==> config.mk <==
export PLATFORM = ihp-sg13g2
export DESIGN_NAME = clock_set_ctrl
export DESIGN_NICKNAME = d
export VERILOG_FILES = /design/src/rtl/clock_set_ctrl.sv
export SDC_FILE = /design/constraint.sdc
export NUM_CORES = 1
export LEC_CHECK = 0
export ABC_CLOCK_PERIOD_IN_PS = 3500
export BUFFER_PORTS_ARGS = -buffer_cell sg13g2_buf_2
export CELL_PAD_IN_SITES_DETAIL_PLACEMENT = 0
export CELL_PAD_IN_SITES_GLOBAL_PLACEMENT = 1
export CORE_MARGIN = 22
export CORE_UTILIZATION = 30
export CTS_CLUSTER_SIZE = 7
export DETAILED_ROUTE_END_ITERATION = 10
export PLACE_DENSITY = 0.69
export SYNTH_ARGS = -nofsm -noshare
export SYNTH_HDL_FRONTEND = slang
export SYNTH_SLANG_ARGS = --single-unit
==> constraint.sdc <==
create_clock -name clk -period 3.5 [get_ports clk]
set_input_delay 0.175 -clock clk [delete_from_list [all_inputs] [get_ports clk]]
set_output_delay 0.175 -clock clk [all_outputs]
set_load 0.02 [all_outputs]
==> src/rtl/clock_set_ctrl.sv <==
// Settable HH:MM:SS clock. It has a prescaled one-second tick and a
// RUN / SET_HOUR / SET_MIN mode FSM that is driven by edge-detected buttons.
module clock_set_ctrl #(
  parameter int TICK_DIV = 2
) (
  input  logic       clk,
  input  logic       resetn,
  input  logic       btn_mode,
  input  logic       btn_inc,
  output logic [7:0] sec,
  output logic [7:0] minute,
  output logic [7:0] hour,
  output logic [1:0] mode,
  output logic       tick
);

  localparam int PW = $clog2(TICK_DIV);
  localparam logic [PW-1:0] LAST = PW'(TICK_DIV - 1);

  typedef enum logic [1:0] {
    RUN      = 2'd0,
    SET_HOUR = 2'd1,
    SET_MIN  = 2'd2
  } state_t;

  state_t        state, state_next;
  logic [PW-1:0] presc, presc_next;
  logic [7:0]    sec_next, min_next, hour_next;
  logic          btn_mode_q, btn_inc_q;
  logic          mode_press, inc_press;

  assign mode_press = btn_mode & ~btn_mode_q;
  assign inc_press  = btn_inc & ~btn_inc_q;
  assign tick       = (state == RUN) && (presc == LAST);
  assign mode       = state;

  always_ff @(posedge clk) begin
    if (!resetn) begin
      state      <= RUN;
      presc      <= '0;
      sec        <= 8'd0;
      minute     <= 8'd0;
      hour       <= 8'd0;
      btn_mode_q <= 1'b0;
      btn_inc_q  <= 1'b0;
    end else begin
      state      <= state_next;
      presc      <= presc_next;
      sec        <= sec_next;
      minute     <= min_next;
      hour       <= hour_next;
      btn_mode_q <= btn_mode;
      btn_inc_q  <= btn_inc;
    end
  end

  // A mode press takes priority over an inc press. The prescaler is frozen at 0 outside RUN.
  always_comb begin
    state_next = state;
    presc_next = '0;
    sec_next   = sec;
    min_next   = minute;
    hour_next  = hour;
    case (state)
      RUN: begin
        presc_next = tick ? '0 : presc + 1'b1;
        if (tick) begin
          if (sec == 8'd59) begin
            sec_next = 8'd0;
            if (minute == 8'd59) begin
              min_next  = 8'd0;
              hour_next = (hour == 8'd23) ? 8'd0 : hour + 8'd1;
            end else begin
              min_next = minute + 8'd1;
            end
          end else begin
            sec_next = sec + 8'd1;
          end
        end
        if (mode_press) state_next = SET_HOUR;
      end
      SET_HOUR: begin
        if (mode_press) state_next = SET_MIN;
        else if (inc_press) hour_next = (hour == 8'd23) ? 8'd0 : hour + 8'd1;
      end
      SET_MIN: begin
        if (mode_press) begin
          state_next = RUN;
          sec_next   = 8'd0;
        end else if (inc_press) begin
          min_next = (minute == 8'd59) ? 8'd0 : minute + 8'd1;
        end
      end
      default: state_next = RUN;
    endcase
  end

endmodule

==> ihp-sg13g2_excerpts/config.mk <==
# Some lines of ihp-sg13g2/config.mk
# The design's config.mk overrides what is set with ?=.
export DONT_USE_CELLS += \
sg13g2_lgcp_1 \
sg13g2_sighold \
sg13g2_slgcp_1 \
sg13g2_dfrbp_2
export MIN_ROUTING_LAYER    ?= Metal2
export MAX_ROUTING_LAYER    ?= Metal5
==> ihp-sg13g2_excerpts/tech.lef <==
# Some lines of ihp-sg13g2/lef/sg13g2_tech.lef
LAYER Metal1
  TYPE ROUTING ;
  DIRECTION HORIZONTAL ;
  PITCH 0.42 ;
  WIDTH 0.16 ;
END Metal1
LAYER Metal2
  TYPE ROUTING ;
  DIRECTION VERTICAL ;
  PITCH 0.48 ;
  WIDTH 0.20 ;
END Metal2
LAYER Metal3
  TYPE ROUTING ;
  DIRECTION HORIZONTAL ;
  PITCH 0.42 ;
  WIDTH 0.20 ;
END Metal3
LAYER Metal4
  TYPE ROUTING ;
  DIRECTION VERTICAL ;
  PITCH 0.48 ;
  WIDTH 0.20 ;
END Metal4
LAYER Metal5
  TYPE ROUTING ;
  DIRECTION HORIZONTAL ;
  PITCH 0.42 ;
  WIDTH 0.20 ;
END Metal5
# Some lines of ihp-sg13g2/lef/sg13g2_stdcell.lef
SITE CoreSite
  CLASS CORE ;
  SIZE 0.48 BY 3.78 ;
END CoreSite
==> ihp-sg13g2_excerpts/setRC.tcl <==
# Some lines of ihp-sg13g2/setRC.tcl
# kohm/um and pF/um, for estimates until the routed wires are extracted.
set_layer_rc -layer Metal2 -resistance 2.53519E-03 -capacitance 1.69121E-04
set_layer_rc -layer Metal3 -resistance 1.54329E-03 -capacitance 1.82832E-04
set_layer_rc -layer Metal4 -resistance 6.31424E-04 -capacitance 1.66454E-04
set_layer_rc -layer Metal5 -resistance 6.84051E-04 -capacitance 8.57431E-05
set_wire_rc -signal -resistance 2.07259E-03 -capacitance 1.73072E-04
set_wire_rc -clock -resistance 2.48603E-03 -capacitance 1.44812E-04
==> ihp-sg13g2_excerpts/cells.lib <==
/* An excerpt, not the whole library; the values are those that the flow read. Cells: for some kinds
   of gate, the type with the most total area after synthesis (run 1). Some cells of the worst setup
   path after layout (run 1) are included. Delay tables are given for some arcs of that path, cut to
   the rows and columns near its slews and loads. Where several tables fit an arc's edges, the
   slowest sets its delay; tables that set no delay on this path are left out. Other cells,
   attributes and tables are omitted. */
/* ihp-sg13g2/lib/sg13g2_stdcell_typ_1p20V_25C.lib */
library (sg13g2_stdcell_typ_1p20V_25C) {
  delay_model : table_lookup;
  capacitive_load_unit (1,pf);
  leakage_power_unit : "1pW";
  time_unit : "1ns";
  voltage_unit : "1V";
  nom_temperature : 25;
  nom_voltage : 1.2;
  operating_conditions (sg13g2_stdcell_typ_1p20V_25C) {
    process : 1;
    temperature : 25;
    voltage : 1.2;
  }
  lu_table_template (TIMING_DELAY_7x7ds1) {
    variable_1 : input_net_transition;
    variable_2 : total_output_net_capacitance;
  }
  cell (sg13g2_a21oi_1) {
    area : 9.072;
    cell_leakage_power : 114.477;
    pin (Y) {
      direction : "output";
      function : "!((A1*A2)+B1)";
    }
    pin (A1) {
      direction : "input";
      capacitance : 0.00301392;
    }
    pin (A2) {
      direction : "input";
      capacitance : 0.00304949;
    }
    pin (B1) {
      direction : "input";
      capacitance : 0.00287829;
    }
  }
  cell (sg13g2_dfrbpq_1) {
    area : 48.9888;
    cell_leakage_power : 510.516;
    pin (Q) {
      direction : "output";
      function : "IQ";
      timing () {
        related_pin : "CLK";
        timing_sense : non_unate;
        timing_type : rising_edge;
        cell_fall (TIMING_DELAY_7x7ds1) {
          index_1 ("0.0186, 0.0966");
          index_2 ("0.001, 0.0234, 0.039");
          values ( \
            "0.154285, 0.209118, 0.243731", \
            "0.191894, 0.246853, 0.281603" \
          );
        }
      }
    }
    pin (CLK) {
      direction : "input";
      capacitance : 0.00276968;
    }
    pin (D) {
      direction : "input";
      capacitance : 0.00141962;
    }
    pin (RESET_B) {
      direction : "input";
      capacitance : 0.00508666;
    }
    ff (IQ,IQN) {
      clear : "RESET_B'";
      clocked_on : "CLK";
      next_state : "D";
    }
  }
  cell (sg13g2_mux2_1) {
    area : 18.144;
    pin (X) {
      direction : "output";
      function : "(!S*A0)+(S*A1)";
      timing () {
        related_pin : "S";
        timing_sense : negative_unate;
        timing_type : combinational;
        when : "(A0 * !A1)";
        cell_rise (TIMING_DELAY_7x7ds1) {
          index_1 ("0.0186, 0.0966, 0.174");
          index_2 ("0.001, 0.0234");
          values ( \
            "0.115562, 0.184804", \
            "0.148863, 0.218209", \
            "0.169573, 0.238893" \
          );
        }
      }
    }
    pin (A0) {
      direction : "input";
      capacitance : 0.00278055;
    }
    pin (A1) {
      direction : "input";
      capacitance : 0.00288461;
    }
    pin (S) {
      direction : "input";
      capacitance : 0.00505031;
    }
  }
  cell (sg13g2_nand2_1) {
    area : 7.2576;
    pin (Y) {
      direction : "output";
      function : "!(A*B)";
      timing () {
        related_pin : "B";
        timing_sense : negative_unate;
        timing_type : combinational;
        cell_fall (TIMING_DELAY_7x7ds1) {
          index_1 ("0.0966, 0.174");
          index_2 ("0.001, 0.0234");
          values ( \
            "0.0596944, 0.16506", \
            "0.0739712, 0.196359" \
          );
        }
      }
    }
    pin (A) {
      direction : "input";
      capacitance : 0.00288593;
    }
    pin (B) {
      direction : "input";
      capacitance : 0.00297812;
    }
  }
  cell (sg13g2_nand4_1) {
    area : 10.8864;
    cell_leakage_power : 91.5718;
    pin (Y) {
      direction : "output";
      function : "!(A*B*C*D)";
    }
    pin (A) {
      direction : "input";
      capacitance : 0.00287103;
    }
    pin (B) {
      direction : "input";
      capacitance : 0.00301034;
    }
    pin (C) {
      direction : "input";
      capacitance : 0.00302907;
    }
    pin (D) {
      direction : "input";
      capacitance : 0.00299934;
    }
  }
  cell (sg13g2_nor2_1) {
    area : 7.2576;
    cell_leakage_power : 82.9235;
    pin (Y) {
      direction : "output";
      function : "!(A+B)";
    }
    pin (A) {
      direction : "input";
      capacitance : 0.00304068;
    }
    pin (B) {
      direction : "input";
      capacitance : 0.00291906;
    }
  }
  cell (sg13g2_nor4_2) {
    area : 21.7728;
    pin (Y) {
      direction : "output";
      function : "!(A+B+C+D)";
      timing () {
        related_pin : "C";
        timing_sense : negative_unate;
        timing_type : combinational;
        cell_rise (TIMING_DELAY_7x7ds1) {
          index_1 ("0.0186, 0.0966");
          index_2 ("0.001, 0.0468");
          values ( \
            "0.0914896, 0.366506", \
            "0.115165, 0.392629" \
          );
        }
      }
    }
    pin (A) {
      direction : "input";
      capacitance : 0.00575888;
    }
    pin (B) {
      direction : "input";
      capacitance : 0.00571716;
    }
    pin (C) {
      direction : "input";
      capacitance : 0.00567206;
    }
    pin (D) {
      direction : "input";
      capacitance : 0.00553397;
    }
  }
  cell (sg13g2_xnor2_1) {
    area : 14.5152;
    cell_leakage_power : 194.767;
    pin (Y) {
      direction : "output";
      function : "!(A^B)";
    }
    pin (A) {
      direction : "input";
      capacitance : 0.00562179;
    }
    pin (B) {
      direction : "input";
      capacitance : 0.00508831;
    }
  }
}
# After elaboration in Yosys (flattened, before gate mapping)
# Index checks and enable logic that the tools add are counted.
classes:
  mux: 21
  bitwise_logic: 6
  add_sub_neg: 4
  n_reduce_logical: 9
  n_eq_ne: 15
op_table:
  columns: ["cell", "count"]
  rows:
  - ["$mux W8", 14]
  - ["$pmux W8 S2", 3]
  - ["$add A8 B1 Y8 const B", 3]
  - ["$eq A8 B6 Y1 const B", 2]
  - ["$ne A2 B2 Y1 const B", 8]
  - ["$eq A8 B5 Y1 const B", 1]
  - ["$mux W2", 3]
  - ["$pmux W2 S3", 1]
  - ["$reduce_and A3 Y1", 2]
  - ["$reduce_and A6 Y1", 1]
  - ["$reduce_and A5 Y1", 1]
  - ["$ne A2 B1 Y1 const B", 2]
  - ["$not A1 Y1", 4]
  - ["$reduce_bool A2 Y1", 2]
  - ["$reduce_or A3 Y1", 1]
  - ["$and A1 B1 Y1", 2]
  - ["$eq A2 B1 Y1 const B", 1]
  - ["$eq A2 B2 Y1 const B", 1]
  - ["$logic_not A2 Y1", 1]
  - ["$add A1 B1 Y1 const B", 1]
  - ["$logic_and A1 B1 Y1", 1]
word_totals:
  reg_bits: 29
  out_inout_bits: 27

# Logic depth before layout (Yosys ltp)
# Gate-level depths: netlist (run 1).
logic_depth:
  word_depth: 6
  ltp_mapped: 8

# Least setup slack after synthesis (run 1)
# No wires, ideal clock.
synth_timing:
  kind: "flip-flop to flip-flop"
  from: "register state[1] (netlist: mode[1])"
  to: "register hour[4]"
  n_path_buf: 0
  stages_incl_launch_ff: 7
  slack_ns: 2.240
  arrival_ns: 1.137
  required_time_ns: 3.377
  path_cell_list: "dfrbpq_1 -> nand2b_2 -> nor4_2 -> nand4_1 -> a21o_1 -> o21ai_1 -> o21ai_1"
synth_via:
  elab_chain_cells: 4
  word_cells_on_any_way: 11
  classes_between: "eq/ne: 6; mux: 1; reduce/logical: 4"
synth_rtl:
  columns: ["item", "line_no", "source"]
  rows:
  - ["start, declared", "26", "state_t state, state_next;"]
  - ["start signal, assigned", "47", "state <= state_next;"]
  - ["$logic_not A2 Y1", "34, 64", null]
  - ["$logic_and A1 B1 Y1", "34", "assign tick = (state == RUN) && (presc == LAST);"]
  - ["$ne A2 B2 Y1 (no line)", null, null]
  - ["$reduce_and A6 Y1 (no line)", null, null]
  - ["end signal, assigned", "51", "hour <= hour_next;"]
  - ["end, declared", "12", "output logic [7:0] hour,"]
# Parallel ways exist; a longest one is shown, timed or not.
# A chain may end at the register's enable or synchronous reset.

# Worst setup path in the final report (run 1)
layout_timing:
  from: "register state[1] (netlist: mode[1])"
  to: "register minute[7]"
layout_via:
  elab_chain_cells: 4
  word_cells_on_any_way: 10
  classes_between: "eq/ne: 5; mux: 1; reduce/logical: 4"
layout_rtl:
  columns: ["item", "line_no", "source"]
  rows:
  - ["$logic_not A2 Y1", "34, 64", null]
  - ["$logic_and A1 B1 Y1", "34", null]
  - ["$ne A2 B2 Y1 (no line)", null, null]
  - ["$reduce_and A5 Y1 (no line)", null, null]
  - ["end signal, assigned", "50", "minute <= min_next;"]
  - ["end, declared", "11", "output logic [7:0] minute,"]
# Parallel ways exist; a longest one is shown, timed or not.

# Use of the excerpt's cells after synthesis (run 1)
synth_cell_usage:
  columns: ["cell", "count", "total_area_um2"]
  rows:
  - ["dfrbpq_1", 29, 1420.7]
  - ["nor2_1", 27, 196.0]
  - ["xnor2_1", 8, 116.1]
  - ["nand4_1", 7, 76.2]
  - ["a21oi_1", 8, 72.6]
  - ["nor4_2", 3, 65.3]
  - ["mux2_1", 3, 54.4]
  - ["nand2_1", 7, 50.8]
  - ["types not in the excerpt (21)", 72, 694.8]
  - ["total", 164, 2746.9]

# Worst setup path after layout (run 1), arc by arc
# With extracted wires. A load is pins plus wire; the timer also models wire resistance, so a delay can differ from the table's value at that load.
layout_path_start:
  kind: "flip-flop to flip-flop"
  launch_clk_at_ns: 0.2212
layout_arcs:
  columns: ["cell", "pins", "edges", "wire_delay_in_ns", "in_slew_ns", "load_pF", "cell_delay_ns", "t_out_ns"]
  rows:
  - ["dfrbpq_1", "CLK -> Q", "rise -> fall", 0.0000, 0.0383, 0.0355, 0.2453, 0.4665]
  - ["nand2b_2", "A_N -> Y", "fall -> fall", 0.0004, 0.1139, 0.0158, 0.1620, 0.6288]
  - ["nor4_2", "C -> Y", "fall -> rise", 0.0001, 0.0632, 0.0191, 0.2142, 0.8432]
  - ["a22oi_1", "B2 -> Y", "rise -> fall", 0.0003, 0.2151, 0.0384, 0.2902, 1.1337]
  - ["nor4_2", "D -> Y", "fall -> rise", 0.0008, 0.2545, 0.0105, 0.1805, 1.3150]
  - ["nand2_1", "B -> Y", "rise -> fall", 0.0000, 0.1710, 0.0059, 0.1001, 1.4151]
  - ["mux2_1", "S -> X", "fall -> rise", 0.0001, 0.0610, 0.0016, 0.1357, 1.5508]
layout_path_end:
  arrival_ns: 1.5508
  required_time_ns: 3.6042
  slack_ns: 2.0534

==> results.py, run 1 <==
metrics = {
    "place": {
        "dp_hpwl_um": 3770,
        "pre_cts_ws_ps": 2080,
        "place_inst": 222,
        "place_area_um2": 3220,
        "gp_congestion": 0.497,
        "portBuffers": 30,
    },
    "power_and_ir_drop": {
        "powerDensity_nw_per_um2": 200,
        "power.leakage_nw": 364,
        "ir_worst_vdd_v": 0.00106,
        "p_total_mw": 0.675,
    },
    "finish": {
        "fin_nets": 237,
        "drive_gt1_share_pct": 19.2,
        "finish.instance_area_um2": 3370,
        "area_delta_synth_final_pct": 22.5,
        "fin_cells": 234,
        "n_antenna_cell": 0,
    },
    "grt": {
        "first_global_vias": 1340,
        "grt_antenna_before_repair": 0,
        "grt_pass1_wl_um": 7660,
        "grt_max_degree": 9,
        "grt_remaining_overflow": 0,
        "grt_usage_pct": 3.67,
    },
    "synthesis": {
        "synth_flop_cell": "dfrbpq_1",
        "synth_top_area_cell": "dfrbpq_1",
        "synthTopCellsByArea": "dfrbpq_1 (52%), nor2_1 (7.1%), xnor2_1 (4.2%)",
        "synth_warnings": 1,
        "synth_comb_area_leader": "simple AND/OR/NAND/NOR gates",
        "synth_cells": 164,
        "syn_area_per_cell_um2": 16.8,
        "synth_compound_area_share_pct": 7.59,
        "netlist-cell-type-count": 29,
        "synth_common_cells": "dfrbpq_1 (29), nor2_1 (27), inv_1 (10)",
        "synthMuxAreaShare_pct": 1.98,
        "synth_most_common_cell": "dfrbpq_1",
        "synthSimpleGateAreaFrac_pct": 28.1,
        "syn_area_um2": 2750,
        "synth_xor_area_share_pct": 6.87,
        "ys_ff_latch": 29,
        "yosysTopAreaCellShare_pct": 51.7,
        "yosysSeqAreaShare_pct": 51.7,
    },
    "floorplan": {
        "die-area_um2": 19500,
        "fp.dieW_um": 140,
        "start_util_pct": 30.4,
        "nWellTaps": 0,
        "core_area_um2": 9030,
        "fp-row-count": 25,
        "io_pins": 31,
        "die_h_um": 140,
    },
    "clock_network": {
        "cts_root_buffer": "buf_4",
        "postCtsHoldBufs": 0,
        "path_clk_slew_ps": 40,
        "htreeDepth": 3,
        "cts_tree": "built",
        "ctsLongestPathBuffers": 2,
        "clock_sinks": 29,
        "cts_buffers": 9,
        "post-cts-setup-buffers": 0,
        "clk_latency_ps": 220,
        "cts_resized": 0,
    },
    "timing": {
        "maxSlewHeadroom_pct": 85.8,
        "fin_skew_ps": 4.10,
        "setup_violations": 0,
        "worst_slack_ps": 2050,
        "hold_viol_final": 0,
        "setup_tns_ps": 0,
        "max_freq_mhz": 691,
        "tightest_slew_ps": 357,
        "rsz0062_at_grt": "no",
        "period_needed_ps": 1450,
        "finalMaxSlewViolations": 0,
        "drv_fanout": 0,
        "fin_crit_sh_pct": 41.3,
    },
    "critical_path": {
        "required_ps": 3600,
        "worstPathMaxFanout": 8,
        "r2r_cells": 6,
        "critPathKind": "reg -> reg",
        "cp.arrival_ps": 1550,
        "crit_path_end_kind": "flop",
        "startpoint_type": "flop",
    },
    "hold_path": {
        "min_path_cells": 2,
        "hp-class": "in -> reg",
    },
    "detailed_routing": {
        "avgRoutedWirePerCell_um": 20.7,
        "vias_per_cell": 5.26,
        "post-route-drc-count": 0,
        "antenna_left": 0,
        "initialDrtViolationCount": 42,
        "dr_total_vias": 1232,
        "metal4WireLength_um": 24,
        "drt_first_pass_iters": 4,
        "dr_wl_metal3_um": 2150,
        "routed_wl_um": 4850,
        "metal2_length_um": 2670,
    },
    "status": {
        "outcome": "finished, final reports clean",
    },
    "run": {
        "drv_cap": 0,
    },
}
==> routing by layer <==
layer   track usage [%]  part of all wire [%]  vias to the layer above
Metal5                0                     0                        -
Metal3             5.95                    44                       13
Metal2             9.10                    55                      526
Metal1                -                     -                      693
Metal4                0                  0.50                        0
==> placed cells by master, fill, tap and decap left out <==
cell,netlist,final
buf_2,2,30
dfrbpq_1,29,29
tiehi,1,29
nor2_1,27,27
inv_1,10,13
buf_4,0,9
xnor2_1,8,8
nand3_1,8,8
a21oi_1,8,8
nor3_1,7,7
nand4_1,7,7
nand2_1,7,7
o21ai_1,7,7
nand2b_1,5,5
and2_1,5,5
xor2_1,5,5
buf_1,3,5
nor4_2,3,3
nand3b_1,3,3
and3_1,3,3
a22oi_1,3,3
mux2_1,3,3
nor2b_1,2,2
a21o_1,2,2
nand2b_2,1,1
nor3_2,1,1
a21oi_2,1,1
nor4_1,1,1
or2_1,1,1
or3_1,1,1
==> final timing paths <==
kind | startpoint | endpoint | slack (ps)
max | mode[1] | minute[7] | 2050
min | btn_mode | btn_mode_q | 110
max reg2reg | mode[1] | minute[7] | 2050
min reg2reg | presc | presc | 270
==> cell families (layout without fill, tap and decap cells) <==
family / Yosys count / after routing
simple gates: 82 / 82
flops: 29 / 29
compound gates: 21 / 21
buf+inv: 15 / 57
xor+xnor: 13 / 13
mux: 3 / 3
other cells: 1 / 29
==> sequential cells by signal, indices dropped and copies added (netlist names) <==
signal / flops
sec: 8
btn_inc_q: 1
minute: 8
btn_mode_q: 1
presc: 1
hour: 8
mode: 2
==> final cells by class <==
cell class / instances / area (um2)
Inverter: 10 / 54.4
Tie cell: 29 / 210
Timing Repair Buffer: 35 / 308
Clock inverter: 3 / 16.3
Clock buffer: 9 / 131
Multi-Input combinational cell: 119 / 1220
Sequential cell: 29 / 1420
Fill cell: 595 / 5660
==> metrics by stage <==
stage               util (%)  hold WS (ps)
floorplan                  -           247
global placement        35.7           262
detailed placement      35.7           265
CTS                     37.3           100
global route            37.3          90.5
finish                  37.3           110
==> power breakdown <==
group          internal, mW  total [mW]  switching [mW]
Sequential            0.457       0.461         0.00438
Clock                0.0963       0.179          0.0825
Combinational        0.0124      0.0342          0.0218
Total                 0.566       0.675           0.109
==> worst max-delay path: stages, from the launching register on <==
cell	delay (ps)
dfrbpq_1	250
nand2b_2	160
nor4_2	210
a22oi_1	290
nor4_2	180
nand2_1	100
mux2_1	140
(Power assumes the default switching activity.)
==> run 2, diff against run 1 <==
ABC_AREA = 1   (was default)
ABC_CLOCK_PERIOD_IN_PS = 1400   (was 3500)
PLACE_DENSITY = 0.7   (was 0.69)
clock period = 1.4 ns   (was 3.5 ns; I/O delays follow)
==> run 2 against run 1 <==
  * Synthesized cell count rose by 21%
  * Global-route usage rose by 0.16 points
  * Clock skew rose by 1.3 ps
  * Clock power rose by 150%
  * Sequential share of layout area fell by 2.0 points
  * Routed wire length rose by 7.2%
  * Largest power group unchanged
  * Design area rose by 5.0%
  * Die area rose by 2.3%
==> results.py, run 2 <==
metrics = {
    "status": {
        "outcome": "finished, final reports clean",
    },
    "power_and_ir_drop": {
        "p_seq_share_pct": 68.4,
        "ir_worst_vdd_v": 0.00582,
        "p_sw_share_pct": 16.0,
        "p_sw_mw": 0.269,
        "p_total_mw": 1.68,
        "power.leakage_nw": 358,
        "p_clk_share_pct": 26.5,
        "comb_power_share_pct": 5.1,
        "p_int_mw": 1.41,
        "powerDensity_nw_per_um2": 475,
    },
    "clock_network": {
        "cts_resized": 0,
        "cts_tree": "built",
        "clock_sinks": 29,
        "cts_root_buffer": "buf_4",
        "clk_latency_ps": 220,
        "ctsLongestPathBuffers": 2,
        "htreeDepth": 3,
        "path_clk_slew_ps": 40,
        "cts_buffers": 9,
    },
    "synthesis": {
        "synth_common_cells": "nand2_1 (41), dfrbpq_1 (29), nor2_1 (22), inv_1 (21), a21oi_1 (20)",
        "synth_top_area_cell": "dfrbpq_1",
        "synthSimpleGateAreaFrac_pct": 31.4,
        "netlist-cell-type-count": 24,
        "synthMuxAreaShare_pct": 0,
        "syn_area_um2": 2840,
        "synth_comb_area_leader": "simple AND/OR/NAND/NOR gates",
        "synth_warnings": 1,
        "synthTopCellsByArea": "dfrbpq_1 (50%), nand2_1 (10%), a21oi_1 (6.4%)",
        "yosysSeqAreaShare_pct": 50.0,
        "synth_cells": 198,
        "synth_flop_cell": "dfrbpq_1",
        "syn_area_per_cell_um2": 14.4,
        "yosysTopAreaCellShare_pct": 50.0,
        "synth_xor_area_share_pct": 4.09,
        "ys_ff_latch": 29,
        "synth_compound_area_share_pct": 8.62,
        "synth_most_common_cell": "nand2_1",
    },
    "grt": {
        "first_global_vias": 1372,
        "grt_usage_pct": 3.83,
        "grt_max_degree": 9,
        "grt_pass1_wl_um": 8250,
        "grt_antenna_before_repair": 0,
        "grt_remaining_overflow": 0,
    },
    "critical_path": {
        "cp_common_cell": "nand2_1",
        "worstPathMaxFanout": 5,
        "startpoint_type": "flop",
        "worst_r2r_endpoint": "minute[1]",
        "cp.arrival_ps": 1320,
        "r2r_cells": 9,
        "crit_slowest_cell": "dfrbpq_1",
        "crit_path_end_kind": "flop",
        "critPathKind": "reg -> reg",
        "rrSetupSlack_ps": 180,
        "path_cells": "nand2_1, nor2_1, nand2_1, o21ai_1, buf_2, buf_1, nand3_1, nand2_1, nor2_1",
        "rr_startpoint": "sec[0]",
        "required_ps": 1500,
        "cp_slowest_stage_delay_ps": 230,
    },
    "floorplan": {
        "start_util_pct": 31.0,
        "fp.dieW_um": 141,
        "die_h_um": 141,
        "fp-row-count": 25,
        "nWellTaps": 0,
        "core_area_um2": 9160,
        "io_pins": 31,
        "die-area_um2": 20000,
    },
    "finish": {
        "layout_common_cells": "nand2_1 (41), buf_2 (32), dfrbpq_1 (29), tiehi (29), inv_1 (24)",
        "n_antenna_cell": 0,
        "drive_gt1_share_pct": 20.0,
        "layout_commonest_cell": "nand2_1",
        "reg.largest.list": "hour: 8 flops, minute: 8 flops, sec: 8 flops",
        "fin_nets": 278,
        "area_delta_synth_final_pct": 24.4,
    },
    "detailed_routing": {
        "initialDrtViolationCount": 74,
        "avgRoutedWirePerCell_um": 18.9,
        "dr_total_vias": 1342,
        "metal2_length_um": 2900,
        "post-route-drc-count": 0,
        "antenna_left": 0,
        "drt_first_pass_iters": 4,
        "vias_per_cell": 4.88,
        "metal4WireLength_um": 0,
        "dr_wl_metal3_um": 2290,
        "routed_wl_um": 5190,
    },
    "place": {
        "dp_hpwl_um": 4160,
        "gp_congestion": 0.489,
        "portBuffers": 30,
    },
    "timing": {
        "setup_violations": 0,
        "drv_fanout": 0,
        "fin_crit_sh_pct": 87.0,
        "setup_tns_ps": 0,
        "fin_skew_ps": 5.44,
        "rsz0062_at_grt": "no",
        "finalMaxSlewViolations": 0,
        "maxSlewHeadroom_pct": 91.3,
        "max_freq_mhz": 821,
        "whs_ps": 58.0,
        "tightest_slew_ps": 218,
        "period_needed_ps": 1220,
        "hold_viol_final": 0,
    },
    "hold_path": {
        "worstHoldStart": "resetn",
        "holdPathEnd": "btn_mode_q",
        "hp-class": "in -> reg",
        "min_path_cells": 3,
    },
    "run": {
        "drv_cap": 0,
    },
}
## run 2: how the worst max path moves through the flow
| stage | from | endpoint | cells past startpoint |
|---|---|---|---|
| floorplan | mode[0] | hour[1] | 9 |
| global placement | sec[0] | minute[2] | 7 |
| detailed placement | sec[0] | minute[2] | 7 |
| CTS | sec[0] | minute[2] | 7 |
| global route | sec[0] | minute[1] | 9 |
| finish | sec[0] | minute[1] | 9 |
## run 2: cells by family after synthesis
kind of cell           Yosys count
AO/OA/AOI/OAI                   27
AND/OR/NAND/NOR                107
other                            1
buffers and inverters           26
XOR/XNOR                         8
flip-flops                      29
## run 2: final cells by class
type,instances,area (um2)
clock buffers,9,131
fillers,619,5630
tie cells,29,210
repair buffers,39,359
flip-flops and latches,29,1420
inverters,24,143
multi-input cells,142,1250
clock inverters,3,16.3
## run 2: power groups by stage
| stage | clock network, mW | logic (mW) | registers (mW) |
|---|---|---|---|
| after floorplan | 0 | 0.0481 | 1.16 |
| after global placement | 0 | 0.0839 | 1.16 |
| after detailed placement | 0 | 0.0835 | 1.16 |
| after CTS | 0.466 | 0.0852 | 1.15 |
| after global routing | 0.500 | 0.0978 | 1.15 |
| final | 0.444 | 0.0861 | 1.15 |
## run 2: layer usage
metal / share of wire, % / track usage, % / vias up
Metal2: 56 / 9.72 / 556
Metal4: 0 / 0 / 0
Metal5: 0 / 0 / -
Metal1: - / - / 786
Metal3: 44 / 6.04 / 0
## run 2: timing repair
action	4_1_cts	5_1_grt
hold endpoints to repair	1	1
setup buffers	0	1
hold buffers	1	1
endpoints found under the setup margin	0	1
## run 2: metrics by stage
stage / util [%] / setup slack, ps / instance area, um2 / instances
after global routing: 38.6 / 58.9 / 3530 / 275
after floorplan: - / 299 / 3040 / 226
after CTS: 38.3 / 101 / 3510 / 273
final: 38.6 / 182 / 3530 / 275
after global placement: 36.5 / 145 / 3350 / 260
after detailed placement: 36.5 / 114 / 3350 / 260
## run 2: worst max-delay path: cells and delay by family (launching register included)
kind / cells / cell delay, ps
DFF: 1 / 230
buffers and inverters: 2 / 240
AOI/OAI and AO/OA: 1 / 150
and+or+nand+nor: 6 / 480
==> run 3, diff against run 2 <==
==> constraint.sdc (replaced) <==
create_clock -name clk -period 1.4 [get_ports clk]
set_input_delay 0.14 -clock clk [delete_from_list [all_inputs] [get_ports clk]]
set_output_delay 0.14 -clock clk [all_outputs]
set_load 0.02 [all_outputs]
==> run 3 against run 2 <==
  * Fmax increased by 0.52%
  * Global-route usage increased by 0.14 points
  * Clock power increased by 3%
  * Critical path depth decreased by 1
  * Utilization decreased by 0.30 points
  * Total power increased by 0.59%
  * Via count increased by 2.5%
  * Sequential power about the same
==> results.py, run 3 (synthesis results as in run 2) <==
metrics = {
    "timing": {
        "drv_fanout": 0,
        "whs_ps": 68.3,
        "maxSlewHeadroom_pct": 91.9,
        "tightest_slew_ps": 202,
        "max_freq_mhz": 825,
        "period_needed_ps": 1210,
        "finalMaxSlewViolations": 0,
        "fin_skew_ps": 4.40,
        "setup_violations": 0,
        "setup_tns_ps": 0,
        "rsz0062_at_grt": "no",
        "fin_crit_sh_pct": 86.6,
        "hold_viol_final": 0,
    },
    "power_and_ir_drop": {
        "p_int_mw": 1.41,
        "p_clk_share_pct": 27.1,
        "p_seq_share_pct": 68.0,
        "p_sw_mw": 0.282,
        "powerDensity_nw_per_um2": 481,
        "power.leakage_nw": 358,
        "comb_power_share_pct": 4.9,
        "ir_worst_vdd_v": 0.00225,
        "p_sw_share_pct": 16.7,
    },
    "place": {
        "gp_congestion": 0.488,
        "place_inst": 260,
        "portBuffers": 30,
        "dp_hpwl_um": 4160,
        "place_area_um2": 3340,
    },
    "finish": {
        "fin_nets": 277,
        "reg.largest.list": "hour: 8 flops, minute: 8 flops, sec: 8 flops",
        "layout_commonest_cell": "nand2_1",
        "utilization_pct": 38.3,
        "num-fill-cells": 628,
        "layout_common_cells": "nand2_1 (41), buf_2 (31), dfrbpq_1 (29), tiehi (29), inv_1 (24)",
        "drive_gt1_share_pct": 19.7,
        "area_delta_synth_final_pct": 23.4,
        "n_antenna_cell": 0,
        "fin_cells": 274,
        "finish.instance_area_um2": 3510,
    },
    "hold_path": {
        "hp-class": "in -> reg",
    },
    "grt": {
        "grt_remaining_overflow": 0,
        "grt_usage_pct": 3.96,
        "grt_util_metal3_pct": 6.11,
        "grt_max_degree": 9,
        "grt_use_metal2_pct": 10.3,
        "first_global_vias": 1425,
        "grt_use_metal4_pct": 0,
        "busiest_layer": "Metal2",
        "grt_pass1_wl_um": 8550,
        "grt_antenna_before_repair": 0,
    },
    "detailed_routing": {
        "drt_first_pass_iters": 4,
        "dr_total_vias": 1376,
        "post-route-drc-count": 0,
        "vias_per_cell": 5.02,
        "initialDrtViolationCount": 77,
        "routed_wl_um": 5320,
        "antenna_left": 0,
        "avgRoutedWirePerCell_um": 19.4,
    },
    "critical_path": {
        "required_ps": 1500,
        "worstPathMaxFanout": 5,
        "startpoint_type": "flop",
        "crit_path_end_kind": "flop",
        "cp.arrival_ps": 1310,
        "critPathKind": "reg -> reg",
    },
    "clock_network": {
        "cts_buffers": 9,
        "clock_sinks": 29,
        "postCtsHoldBufs": 0,
        "htreeDepth": 3,
        "clk_latency_ps": 220,
        "cts_tree": "built",
        "ctsLongestPathBuffers": 2,
        "cts_root_buffer": "buf_4",
        "path_clk_slew_ps": 40,
    },
    "floorplan": {
        "fp.dieW_um": 141,
        "nWellTaps": 0,
        "die_h_um": 141,
        "die-area_um2": 20000,
        "io_pins": 31,
        "fp-row-count": 25,
        "start_util_pct": 31.0,
        "core_area_um2": 9160,
    },
    "run": {
        "drv_cap": 0,
    },
    "status": {
        "outcome": "finished, final reports clean",
    },
}
run 3: area by class of cell:
cell class                      count  area [um2]  share of cell area, %
Tie cell                           29         210                   6.00
Clock buffer                        9         131                   3.72
Inverter                           24         143                   4.09
Clock inverter                      3        16.3                  0.466
Sequential cell                    29        1420                   40.5
Timing Repair Buffer               38         332                   9.47
Multi-Input combinational cell    142        1250                   35.7
run 3: stage by stage:
stage,total power [mW],worst slack [ps]
floorplan,1.21,299
global placement,1.24,131
detailed placement,1.24,120
CTS,1.71,82.3
global route,1.75,65.0
finish,1.69,188
run 3: power groups by stage:
| stage | logic (mW) | clock network, mW | registers [mW] |
|---|---|---|---|
| floorplan | 0.0481 | 0 | 1.16 |
| global placement | 0.0829 | 0 | 1.16 |
| detailed placement | 0.0831 | 0 | 1.16 |
| CTS | 0.0835 | 0.474 | 1.15 |
| global route | 0.0949 | 0.507 | 1.15 |
| finish | 0.0825 | 0.457 | 1.15 |
run 3: metal layers:
layer	vias to the layer above	share of wire (%)	wire length, um
Metal1	783	-	-
Metal2	578	55	2920
Metal3	15	44	2350
Metal4	0	0.98	52
Metal5	-	0	0
run 3: worst paths after layout:
path / to / slack, ps / cells past startpoint / startpoint
max: minute[2] / 190 / 8 / sec[0]
min reg2reg: presc / 270 / 1 / presc
min: btn_mode_q / 70 / 3 / btn_mode
max reg2reg: minute[2] / 190 / 8 / sec[0]
run 3: worst max-delay path: stages (launching register included):
cell and delay, ps:
dfrbpq_1 230, nand2_1 110, nor2_1 110, nand2_1 110, o21ai_1 120, buf_2 130
buf_1 120, nand3_1 90, a21oi_1 70
run 3: repair_timing:
action	CTS	global route
setup endpoints to repair	0	6
setup buffers	0	2
resized for setup	0	0
